### src/rtl/mux4_rr_arbiter_pkg.sv
// Shared types and defaults for the 4-way round-robin mux arbiter.
// State encoding plus the one-hot helper used by the grant path.
package mux4_rr_arbiter_pkg;

   typedef enum logic {
      IDLE  = 1'b0,
      GRANT = 1'b1
   } arb_state_e;

   localparam int MAX_HOLD_DEF = 4;

   function automatic logic [3:0] onehot4(input logic [1:0] s);
      return 4'b0001 << s;
   endfunction

endpackage

### src/rtl/mux4_rr_pick4.sv
// Rotating-priority picker: first set req bit at or above ptr, mod 4.
// Purely combinational; shared by the idle and release paths.
module rr_pick4 (
   input  logic [3:0] req,
   input  logic [1:0] ptr,
   output logic [1:0] winner,
   output logic       found
);

   // scan from the farthest offset down so the nearest hit wins
   always_comb begin
      logic [1:0] idx;
      winner = 2'd0;
      found  = 1'b0;
      idx    = 2'd0;
      for (int k = 3; k >= 0; k--) begin
         idx = ptr + 2'(k);
         if (req[idx]) begin
            winner = idx;
            found  = 1'b1;
         end
      end
   end

endmodule

### src/rtl/mux4_rr_arbiter.sv
// Round-robin arbiter sharing one 4:1 data channel among four requesters.
// Grants are held for up to MAX_HOLD accepted beats, then rotate.
module mux4_rr_arbiter
   import mux4_rr_arbiter_pkg::*;
#(
   parameter int WIDTH    = 8,
   parameter int MAX_HOLD = MAX_HOLD_DEF
) (
   input  logic             clk,
   input  logic             reset,
   input  logic [3:0]       req,
   input  logic [WIDTH-1:0] i0,
   input  logic [WIDTH-1:0] i1,
   input  logic [WIDTH-1:0] i2,
   input  logic [WIDTH-1:0] i3,
   input  logic             out_ready,
   output logic [3:0]       gnt,
   output logic [1:0]       sel,
   output logic [WIDTH-1:0] out_data,
   output logic             out_valid,
   output logic             busy
);

   localparam int CW = $clog2(MAX_HOLD) + 1;
   localparam logic [CW-1:0] LAST = CW'(MAX_HOLD - 1);

   arb_state_e    state_q, state_d;
   logic [3:0]    gnt_q, gnt_d;
   logic [1:0]    sel_q, sel_d;
   logic [1:0]    ptr_q, ptr_d;
   logic [CW-1:0] cnt_q, cnt_d;

   logic [1:0] pick_ptr;
   logic [1:0] winner;
   logic       found;
   logic       beat;
   logic       release_g;

   // data mux follows the registered select
   always_comb begin
      out_data = sel_q[1] ? (sel_q[0] ? i3 : i2)
                          : (sel_q[0] ? i1 : i0);
   end

   assign out_valid = gnt_q[sel_q] & req[sel_q];
   assign beat      = out_valid & out_ready;
   assign busy      = (state_q == GRANT);
   assign gnt       = gnt_q;
   assign sel       = sel_q;

   // on release the search starts just past the current owner
   assign pick_ptr  = busy ? sel_q + 2'd1 : ptr_q;
   assign release_g = !req[sel_q] | (beat & (cnt_q == LAST));

   rr_pick4 u_pick (
      .req    (req),
      .ptr    (pick_ptr),
      .winner (winner),
      .found  (found)
   );

   // next-state: grant on idle request, hold/count, rotate on release
   always_comb begin
      state_d = state_q;
      gnt_d   = gnt_q;
      sel_d   = sel_q;
      ptr_d   = ptr_q;
      cnt_d   = cnt_q;
      unique case (state_q)
         IDLE: begin
            if (found) begin
               state_d = GRANT;
               gnt_d   = onehot4(winner);
               sel_d   = winner;
               cnt_d   = '0;
            end
         end
         GRANT: begin
            if (release_g) begin
               ptr_d = sel_q + 2'd1;
               cnt_d = '0;
               if (found) begin
                  gnt_d = onehot4(winner);
                  sel_d = winner;
               end else begin
                  state_d = IDLE;
                  gnt_d   = 4'b0000;
               end
            end else if (beat) begin
               cnt_d = cnt_q + CW'(1);
            end
         end
         default: begin
            state_d = IDLE;
            gnt_d   = 4'b0000;
         end
      endcase
   end

   // state registers, cleared asynchronously
   always_ff @(posedge clk or posedge reset) begin
      if (reset) begin
         state_q <= IDLE;
         gnt_q   <= 4'b0000;
         sel_q   <= 2'b00;
         ptr_q   <= 2'b00;
         cnt_q   <= '0;
      end else begin
         state_q <= state_d;
         gnt_q   <= gnt_d;
         sel_q   <= sel_d;
         ptr_q   <= ptr_d;
         cnt_q   <= cnt_d;
      end
   end

endmodule

### config.mk
export PLATFORM = asap7
export DESIGN_NAME = mux4_rr_arbiter
export DESIGN_NICKNAME = d
export VERILOG_FILES = /design/src/rtl/mux4_rr_arbiter_pkg.sv /design/src/rtl/mux4_rr_pick4.sv /design/src/rtl/mux4_rr_arbiter.sv
export SDC_FILE = /design/constraint.sdc
export NUM_CORES = 1
export LEC_CHECK = 0
export BUFFER_PORTS_ARGS = -buffer_cell BUFx2_ASAP7_75t_R
export CAP_MARGIN = 30
export CORE_ASPECT_RATIO = 1.1
export CORE_MARGIN = 1
export CORE_UTILIZATION = 40
export CORNER = WC
export CTS_CLUSTER_DIAMETER = 15
export DETAILED_ROUTE_END_ITERATION = 12
export GPL_ROUTABILITY_DRIVEN = 0
export PLACE_DENSITY = 0.67
export SLEW_MARGIN = 20
export SYNTH_ARGS = -nofsm -noshare
export SYNTH_HDL_FRONTEND = slang
export SYNTH_SLANG_ARGS = --single-unit
### constraint.sdc
# times in ps, capacitances in fF
create_clock -name clk -period 415 [get_ports clk]
set_clock_uncertainty 5 [all_clocks]
set_input_delay 83 -clock clk [delete_from_list [all_inputs] [get_ports clk]]
set_output_delay 83 -clock clk [all_outputs]
set_load 2 [all_outputs]
==> metrics.txt, run 1 <==
CTS max path bufs=2; biggest cell delay along the critical path=98 ps; DRT antenna net count=0; Core Area=43.0 µm²; pin count of the biggest net entering global routing=18; final hold vios=0; synthesized flop and latch total=12; Post-DP Area=around 25 µm²; clock latency on the worst-skew pair=approximately 60 ps; Final setup viols=20; Clock transition at path regs=33 ps; IO Count=55; top cell type's share of synthesized area=0.252; placed cells=280; Yosys warning count=1; Crit Path Max Fanout=6; actual slew at the worst max-slew pin=about 170 ps; FF-to-FF path depth=8; share of cells above drive strength 1=0.637; Diodes inserted=0; M3 WL=243 µm; final worst slack=-57.5 ps; reg2reg end=gnt[1]; synth top area cells=DFFASRHQNx1, AND2x2, OA21x2; via-per-instance ratio=5.93; per-cell routed wire length=between 1.5 and 2 µm; Top Usage Layer GRT=M3; RSZ-0062 raised after global routing=true; H-tree depth=1; Root Driver=BUFx2; leakage=between 300 and 400 nW; CP Cell Sequence=BUFx3, BUFx6f, AND2x4, AO21x1, OR2x2, OA21x2, BUFx6f; M3 global-route usage=0.168; Post-Layout Cell Count=just under 300; GRT Overall Usage=0.0776; most used cell, CP=BUFx6f; worst setup path startpoint=sel[1]; nets=286; fillers=240; Starting DRT DRC Count=5; minimum clock period=472 ps; commonest non-fill, non-tap cells in the layout=BUFx2, BUFx6f, OA21x2, AO21x1; Slowest-stage cell, CP=DFFASRHQNx1; PortBufs=54; CTS Sinks=12; Worst Path Arrival=384 ps; CP required=327 ps; Final Instance Area=27.8 µm²; total CTS buffers=3; PD cells=13000 nW/µm²; failing checks=negative setup slack; Die Span Y=9.04 µm; GRT Residual Overflow=0; Critical R2R Launch=sel[1]; worst vdd ir=2620 µV; Distinct cells, synth=34; number of global-route vias before repair=1746; Slew Limit Fails=0; synth-to-layout area growth=54.2%; GR Util M2=0.153; TritonCTS clock tree=done; Post-DP HPWL=between 300 and 400 µm; r2r setup slk=-57 ps; relative slew slack=0.465; M4 Usage GRT=0.0253; Max Clk Rate=2.12 GHz; Setup CP Type=register to output pin; Starting Density=0.420; first-pass GRT wire length=about 750 µm; outcome=finished, violations left; endpoint class of the critical path=output pin; wire length on M2=approximately 160 µm; die area=76.0 µm²; max cap viols=0; M4 wire len=44 µm; worst hold slack=55.9 ps; CP startpoint kind=register; Synth Instances=between 150 and 200; Seq/Total Area, Yosys=0.252; final period utilization=1.14; DRC=0; synthesized area=between 15 and 20 µm²; Rows=25; Synth area leader=DFFASRHQNx1; most common cell after layout, fill and taps aside=BUFx2; Worst Hold Class=input pin to async pin; Post-Route WL=480 µm; synthesized area per cell=0.120 µm²; Vias=between 1500 and 2000; drt pass-1 iters=2; Chip Width=approximately 8.4 µm
==> logic make-up (layout without fill, tap and decap cells) <==
group,count (synthesis),count (layout),share of synthesized area
DFF,12,12,0.252
and+or+nand+nor,54,54,0.272
AOI/OAI and AO/OA,58,58,0.368
other,1,12,0.00242
buffers and inverters,25,108,0.0961
xor gates and xnor gates,1,1,0.00969
==> Yosys cell counts <==
| cell type | instances |
|---|---|
| BUFx4f | 1 |
| AOI211x1 | 2 |
| INVx2 | 1 |
| AO33x2 | 1 |
| AO21x2 | 1 |
| OR3x1 | 2 |
| TIEHIx1 | 1 |
| OAI22x1 | 4 |
| OA211x2 | 4 |
| BUFx2 | 7 |
| NAND2x2 | 2 |
| AND4x1 | 2 |
| AO22x1 | 1 |
| AO211x2 | 1 |
| INVx3 | 1 |
| OR2x2 | 11 |
| DFFASRHQNx1 | 12 |
| AOI221x1 | 1 |
| BUFx6f | 1 |
| BUFx12f | 1 |
| INVx1 | 13 |
| NAND2x1 | 7 |
| AND3x1 | 4 |
| XOR2x1 | 1 |
| OA21x2 | 17 |
| AOI21x1 | 1 |
| OR4x1 | 1 |
| AO21x1 | 17 |
| OA221x2 | 1 |
| AOI22x1 | 1 |
| OR4x2 | 1 |
| AND2x2 | 20 |
| NOR2x1 | 4 |
| OAI21x1 | 6 |
==> timing repair <==
action | CTS | global route
hold endpoints to repair | 0 | 0
hold buffers | 0 | 0
pin swaps | 11 | 12
gates cloned | 1 | 1
gates resized for setup | 42 | 7
setup buffers | 8 | 2
setup endpoints to repair | 21 | 20
==> worst max-delay path: cells and delay by family (launching register included) <==
| kind | cells | cell delay (ps) |
|---|---|---|
| AOI/OAI and AO/OA | 2 | 61 |
| buffers and inverters | 3 | 102 |
| DFF | 1 | 98 |
| and+or+nand+nor | 2 | 63 |
==> stage by stage <==
stage,setup WS (ps),power (mW),util,setup TNS (ps)
after floorplan,-38.8,0.235,-,-215
after global placement,-37.4,0.284,0.581,-524
after detailed placement,-45.0,0.288,0.581,-652
after CTS,-56.1,0.353,0.634,-887
after global routing,-69.1,0.376,0.647,-1101
final,-57.5,0.362,0.647,-919
==> layout make-up <==
| class | instances | area, µm² | share of cell area |
|---|---|---|---|
| inverter | 15 | 0.714 | 0.0257 |
| clock buffer | 3 | 0.219 | 0.00786 |
| sequential | 12 | 4.55 | 0.163 |
| tie | 12 | 0.525 | 0.0189 |
| tap | 50 | 1.46 | 0.0524 |
| multi-input combinational | 113 | 12.3 | 0.442 |
| timing repair buffer | 90 | 8.06 | 0.290 |
==> worst max path at each step <==
| stage | endpoint | depth (start not counted) |
|---|---|---|
| 5_1_grt | out_data[6] | 7 |
| 2_1_floorplan | sel[0] | 7 |
| 4_1_cts | gnt[1] | 8 |
| 6_report | out_data[0] | 7 |
| 3_5_place_dp | sel[0] | 7 |
| 3_3_place_gp | cnt_q[0] | 7 |
==> metal layers <==
layer  share of wire  vias to the layer above
M7                 0                        -
M6                 0                        0
M5             0.065                        0
M4             0.092                       35
M3              0.51                      108
M2              0.34                      914
M1                 -                      693
==> where the power goes <==
group	switching, mW	total, mW	leakage (nW)	internal, mW
sequential	0.00891	0.0480	27.4	0.0390
clock	0.00835	0.0142	2.83	0.00580
combinational	0.127	0.300	292	0.173
total	0.145	0.362	322	0.217
==> state kept, by name (all words and copies together) (netlist names) <==
register	flops
sel	2
busy	1
gnt	4
ptr_q	2
cnt_q	3
Power figures use the tool's default switching activity.
==> inputs of run 2 (changes only) <==
--- a/config.mk
+++ b/config.mk
@@ -15,6 +15,7 @@
 export DETAILED_ROUTE_END_ITERATION = 12
 export GPL_ROUTABILITY_DRIVEN = 0
 export PLACE_DENSITY = 0.67
+export RECOVER_POWER = 100
 export SLEW_MARGIN = 20
 export SYNTH_ARGS = -nofsm -noshare
 export SYNTH_HDL_FRONTEND = slang
==> metrics.txt, run 2 (same netlist as run 1, synthesis figures left out) <==
synth-to-layout area growth=53.9%; GRT Residual Overflow=0; Setup CP Type=register to output pin; FF-to-FF path depth=8; H-tree depth=1; leakage=319 nW; minimum clock period=472 ps; outcome=finished, violations left; max cap viols=0; clock latency on the worst-skew pair=~60 ps; CP Cell Sequence=BUFx3, BUFx6f, AND2x4, AO21x1, OR2x2, OA21x2, BUFx6f; Comb pwr share=0.829; drt pass-1 iters=2; pin count of the biggest net entering global routing=18; Largest register FFs=4; actual slew at the worst max-slew pin=171 ps; worst vdd ir=2620 µV; endpoint class of the critical path=output pin; CTS Sinks=12; Clock transition at path regs=33 ps; hold_buf cts=0; biggest cell delay along the critical path=98 ps; Post-Route WL=~480 µm; Vias=1752; Post-DP Area=roughly 25 µm²; nets=286; Critical R2R Launch=sel[1]; post-route setup TNS=-918 ps; Post-DP HPWL=370 µm; most common cell after layout, fill and taps aside=BUFx2; Starting Density=0.420; number of global-route vias before repair=1746; reg2reg end=gnt[1]; Worst Path Arrival=~380 ps; IO Count=55; r2r setup slk=-57 ps; CP startpoint kind=register; Diodes inserted=0; final hold vios=0; Sequential Power Share=0.132; commonest non-fill, non-tap cells in the layout=BUFx2, BUFx6f, OA21x2, AO21x1; Worst Hold Class=input pin to async pin; CP required=327 ps; die area=76.0 µm²; final worst slack=-57.5 ps; Crit Path Max Fanout=6; Root Driver=BUFx2; RSZ-0062 raised after global routing=true; Core Area=approximately 43 µm²; Rows=25; TritonCTS clock tree=done; Starting DRT DRC Count=5; Clk network pwr share=0.039; Final setup viols=20; total CTS buffers=3; DRC=0; share of cells above drive strength 1=0.637; via-per-instance ratio=5.94; DRT antenna net count=0; PD cells=13000 nW/µm²; Slew Limit Fails=0; fillers=241; failing checks=negative setup slack; placed cells=280; final period utilization=1.14; Post-Layout Cell Count=slightly below 300; Util after Layout=0.646; relative slew slack=0.465; Max Clk Rate=2.12 GHz; PortBufs=54; sw frac=0.399; Chip Width=8.40 µm; Slowest-stage cell, CP=DFFASRHQNx1; Pint=0.217 mW; Final Instance Area=27.8 µm²; most used cell, CP=BUFx6f; Die Span Y=9.04 µm; Psw=0.145 mW; GRT Overall Usage=0.0776; CTS max path bufs=2; per-cell routed wire length=approximately 1.6 µm; first-pass GRT wire length=751 µm
[run 2: changes by cell type in the layout (fill, tap and decap cells not counted)]
cell,previous run,this run
BUFx6f,19,18
BUFx3,8,9
[run 2: worst max path at each step]
| stage | from | endpoint | cells past startpoint |
|---|---|---|---|
| 2_1_floorplan | sel[1] | sel[0] | 7 |
| 3_3_place_gp | sel[1] | cnt_q[0] | 7 |
| 3_5_place_dp | sel[1] | sel[0] | 7 |
| 4_1_cts | sel[1] | gnt[1] | 8 |
| 5_1_grt | sel[1] | out_data[6] | 7 |
| 6_report | sel[1] | out_data[0] | 7 |
[run 2: power by group through the flow]
stage / clock network, mW / logic, mW / registers (mW)
2_1_floorplan: 0 / 0.184 / 0.0508
3_3_place_gp: 0 / 0.234 / 0.0506
5_1_grt: 0.0155 / 0.312 / 0.0485
3_5_place_dp: 0 / 0.237 / 0.0510
6_report: 0.0142 / 0.300 / 0.0480
4_1_cts: 0.0146 / 0.291 / 0.0478
[run 2: critical path, delay by kind of cell (launching register included)]
family	cells	cell delay, ps
buf+inv	3	102
flops	1	98
simple gates	2	63
compound gates	2	61
[run 2: final cells by class]
| cell class | instances | area [µm²] | share of cell area |
|---|---|---|---|
| inverters | 15 | 0.714 | 0.0257 |
| well taps | 50 | 1.46 | 0.0525 |
| tie cells | 12 | 0.525 | 0.0189 |
| clock buffers | 3 | 0.219 | 0.00787 |
| repair buffers | 90 | 8.00 | 0.288 |
| multi-input cells | 113 | 12.3 | 0.443 |
| flip-flops and latches | 12 | 4.55 | 0.164 |
[run 2: through the flow]
| step | power [mW] | setup WS, ps | hold slack (ps) |
|---|---|---|---|
| 3_3_place_gp | 0.284 | -37.4 | 77.4 |
| 5_1_grt | 0.376 | -69.1 | 55.7 |
| 3_5_place_dp | 0.288 | -45.0 | 78.7 |
| 4_1_cts | 0.353 | -56.1 | 51.6 |
| 2_1_floorplan | 0.235 | -38.8 | 71.5 |
| 6_report | 0.362 | -57.5 | 56.0 |
[run 2: layer usage]
metal  wire length (µm)  part of all wire  global-route usage  up-vias
M4                   45             0.094              0.0253       35
M7                    0                 0                   0        -
M5                   31             0.065              0.0293        0
M1                    -                 -                   -      693
M6                    0                 0                   0        0
M2                  159              0.33               0.153      909
M3                  242              0.51               0.168      115
[run 2: repair_timing]
item | 4_1_cts | 5_1_grt
gates resized for setup | 42 | 7
pin swaps | 11 | 12
cloned | 1 | 1
setup buffers | 8 | 2
setup endpoints to repair | 21 | 20
==> inputs of run 3 (changes only) <==
--- a/config.mk
+++ b/config.mk
@@ -7,14 +7,16 @@
 export LEC_CHECK = 0
 export BUFFER_PORTS_ARGS = -buffer_cell BUFx2_ASAP7_75t_R
 export CAP_MARGIN = 30
+export CELL_PAD_IN_SITES_DETAIL_PLACEMENT = 0
+export CELL_PAD_IN_SITES_GLOBAL_PLACEMENT = 1
 export CORE_ASPECT_RATIO = 1.1
 export CORE_MARGIN = 1
-export CORE_UTILIZATION = 40
+export CORE_UTILIZATION = 34
 export CORNER = WC
 export CTS_CLUSTER_DIAMETER = 15
 export DETAILED_ROUTE_END_ITERATION = 12
 export GPL_ROUTABILITY_DRIVEN = 0
-export PLACE_DENSITY = 0.67
+export PLACE_DENSITY = 0.75
 export RECOVER_POWER = 100
 export SLEW_MARGIN = 20
 export SYNTH_ARGS = -nofsm -noshare
==> metrics.txt, run 3 (same netlist as run 1, synthesis figures left out) <==
FF-to-FF path depth=7; CP startpoint kind=register; Slew Limit Fails=0; DRT antenna net count=0; final hold vios=0; worst setup path startpoint=sel[1]; Post-Route WL=roughly 440 µm; hold_buf cts=0; GRT Overall Usage=0.0617; Starting DRT DRC Count=18; leakage=312 nW; CTS Sinks=12; final worst slack=-80.8 ps; Setup CP Type=register to register; Vias=about 1700; placed cells=around 290; drt pass-1 iters=2; per-cell routed wire length=1.44 µm; CTS max path bufs=2; relative slew slack=0.510; r2r setup slk=-81 ps; Diodes inserted=0; Post-DP HPWL=366 µm; nets=288; Worst Hold Class=input pin to async pin; max cap viols=0; Core Area=52.3 µm²; Chip Width=slightly below 9 µm; Post-Layout Cell Count=304; H-tree depth=1; Starting Density=0.345; total CTS buffers=3; pin count of the biggest net entering global routing=15; CP required=roughly 450 ps; Root Driver=BUFx2; IO Count=55; Worst Path Arrival=527 ps; actual slew at the worst max-slew pin=approximately 160 ps; Setup Slack @ Placement=-38.9 ps; via-per-instance ratio=5.68; GRT Residual Overflow=0; worst vdd ir=roughly 2400 µV; failing checks=negative setup slack; TritonCTS clock tree=done; share of cells above drive strength 1=0.637; Die Span Y=9.64 µm; RSZ-0062 raised after global routing=true; Final setup viols=20; first-pass GRT wire length=between 600 and 700 µm; most common cell after layout, fill and taps aside=BUFx2; worst hold slack=50.3 ps; die area=86.3 µm²; Critical R2R Launch=sel[1]; Clock transition at path regs=34 ps; DRC=0; final period utilization=1.19; endpoint class of the critical path=register; clock latency on the worst-skew pair=60 ps; minimum clock period=approximately 500 ps; outcome=finished, violations left; Crit Path Max Fanout=7; Rows=28; reg2reg end=gnt[1]; synth-to-layout area growth=52.8%; number of global-route vias before repair=1578; PortBufs=54; Largest register FFs=4; commonest non-fill, non-tap cells in the layout=BUFx2, OA21x2, AO21x1; PD cells=roughly 13000 nW/µm²; Max Clk Rate=2.02 GHz
## run 3: final cells by class
cell class                      count  area [µm²]
Tap cell                           56        1.63
Fill cell                         311        24.7
Multi-Input combinational cell    113        12.0
Inverter                           15       0.714
Clock buffer                        4       0.394
Sequential cell                    12        4.55
Timing Repair Buffer               92        7.81
Tie cell                           12       0.525
## run 3: how the worst max path moves through the flow
stage             endpoint  slack, ps  depth (start not counted)
3_3_place_gp        gnt[0]        -34                          7
5_1_grt        out_data[3]        -92                          6
6_report            gnt[1]        -81                          7
3_5_place_dp        gnt[1]        -39                          7
4_1_cts        out_data[2]        -72                          6
2_1_floorplan       sel[0]        -39                          7
## run 3: metal layers
metal / wire, µm / track usage / up-vias
M7: 0 / 0 / -
M6: 0 / 0 / 0
M5: 47 / 0.0292 / 0
M4: 29 / 0.0200 / 50
M3: 213 / 0.125 / 97
M2: 149 / 0.127 / 880
M1: - / - / 699
## run 3: critical path: stages (launching register included)
cell and delay (ps):
DFFASRHQNx1 135, BUFx2 53, XOR2x1 43, OA21x2 43, OA211x2 47, OR4x2 83, OAI21x1 26, OA21x2 35
## run 3: per-stage QoR
step,TNS (ps),util,power [mW],cell area [µm²]
after floorplan,-215,-,0.235,18.6
after CTS,-1000,0.503,0.322,26.3
after detailed placement,-385,0.491,0.297,25.6
final,-1246,0.528,0.355,27.6
after global routing,-1533,0.528,0.370,27.6
after global placement,-337,0.491,0.297,25.6
## run 3: power breakdown
| group | leakage (nW) | switching, mW | internal [mW] |
|---|---|---|---|
| Sequential | 27.4 | 0.0111 | 0.0390 |
| Combinational | 279 | 0.119 | 0.164 |
| Clock | 6.13 | 0.00866 | 0.0121 |
| Total | 312 | 0.139 | 0.216 |
## run 3: timing repair
action                                  CTS  global route
cloned                                    0             2
pin swaps                                 0            15
setup buffers                             3             3
endpoints found under the setup margin   21            21
gates resized for setup                   2            30
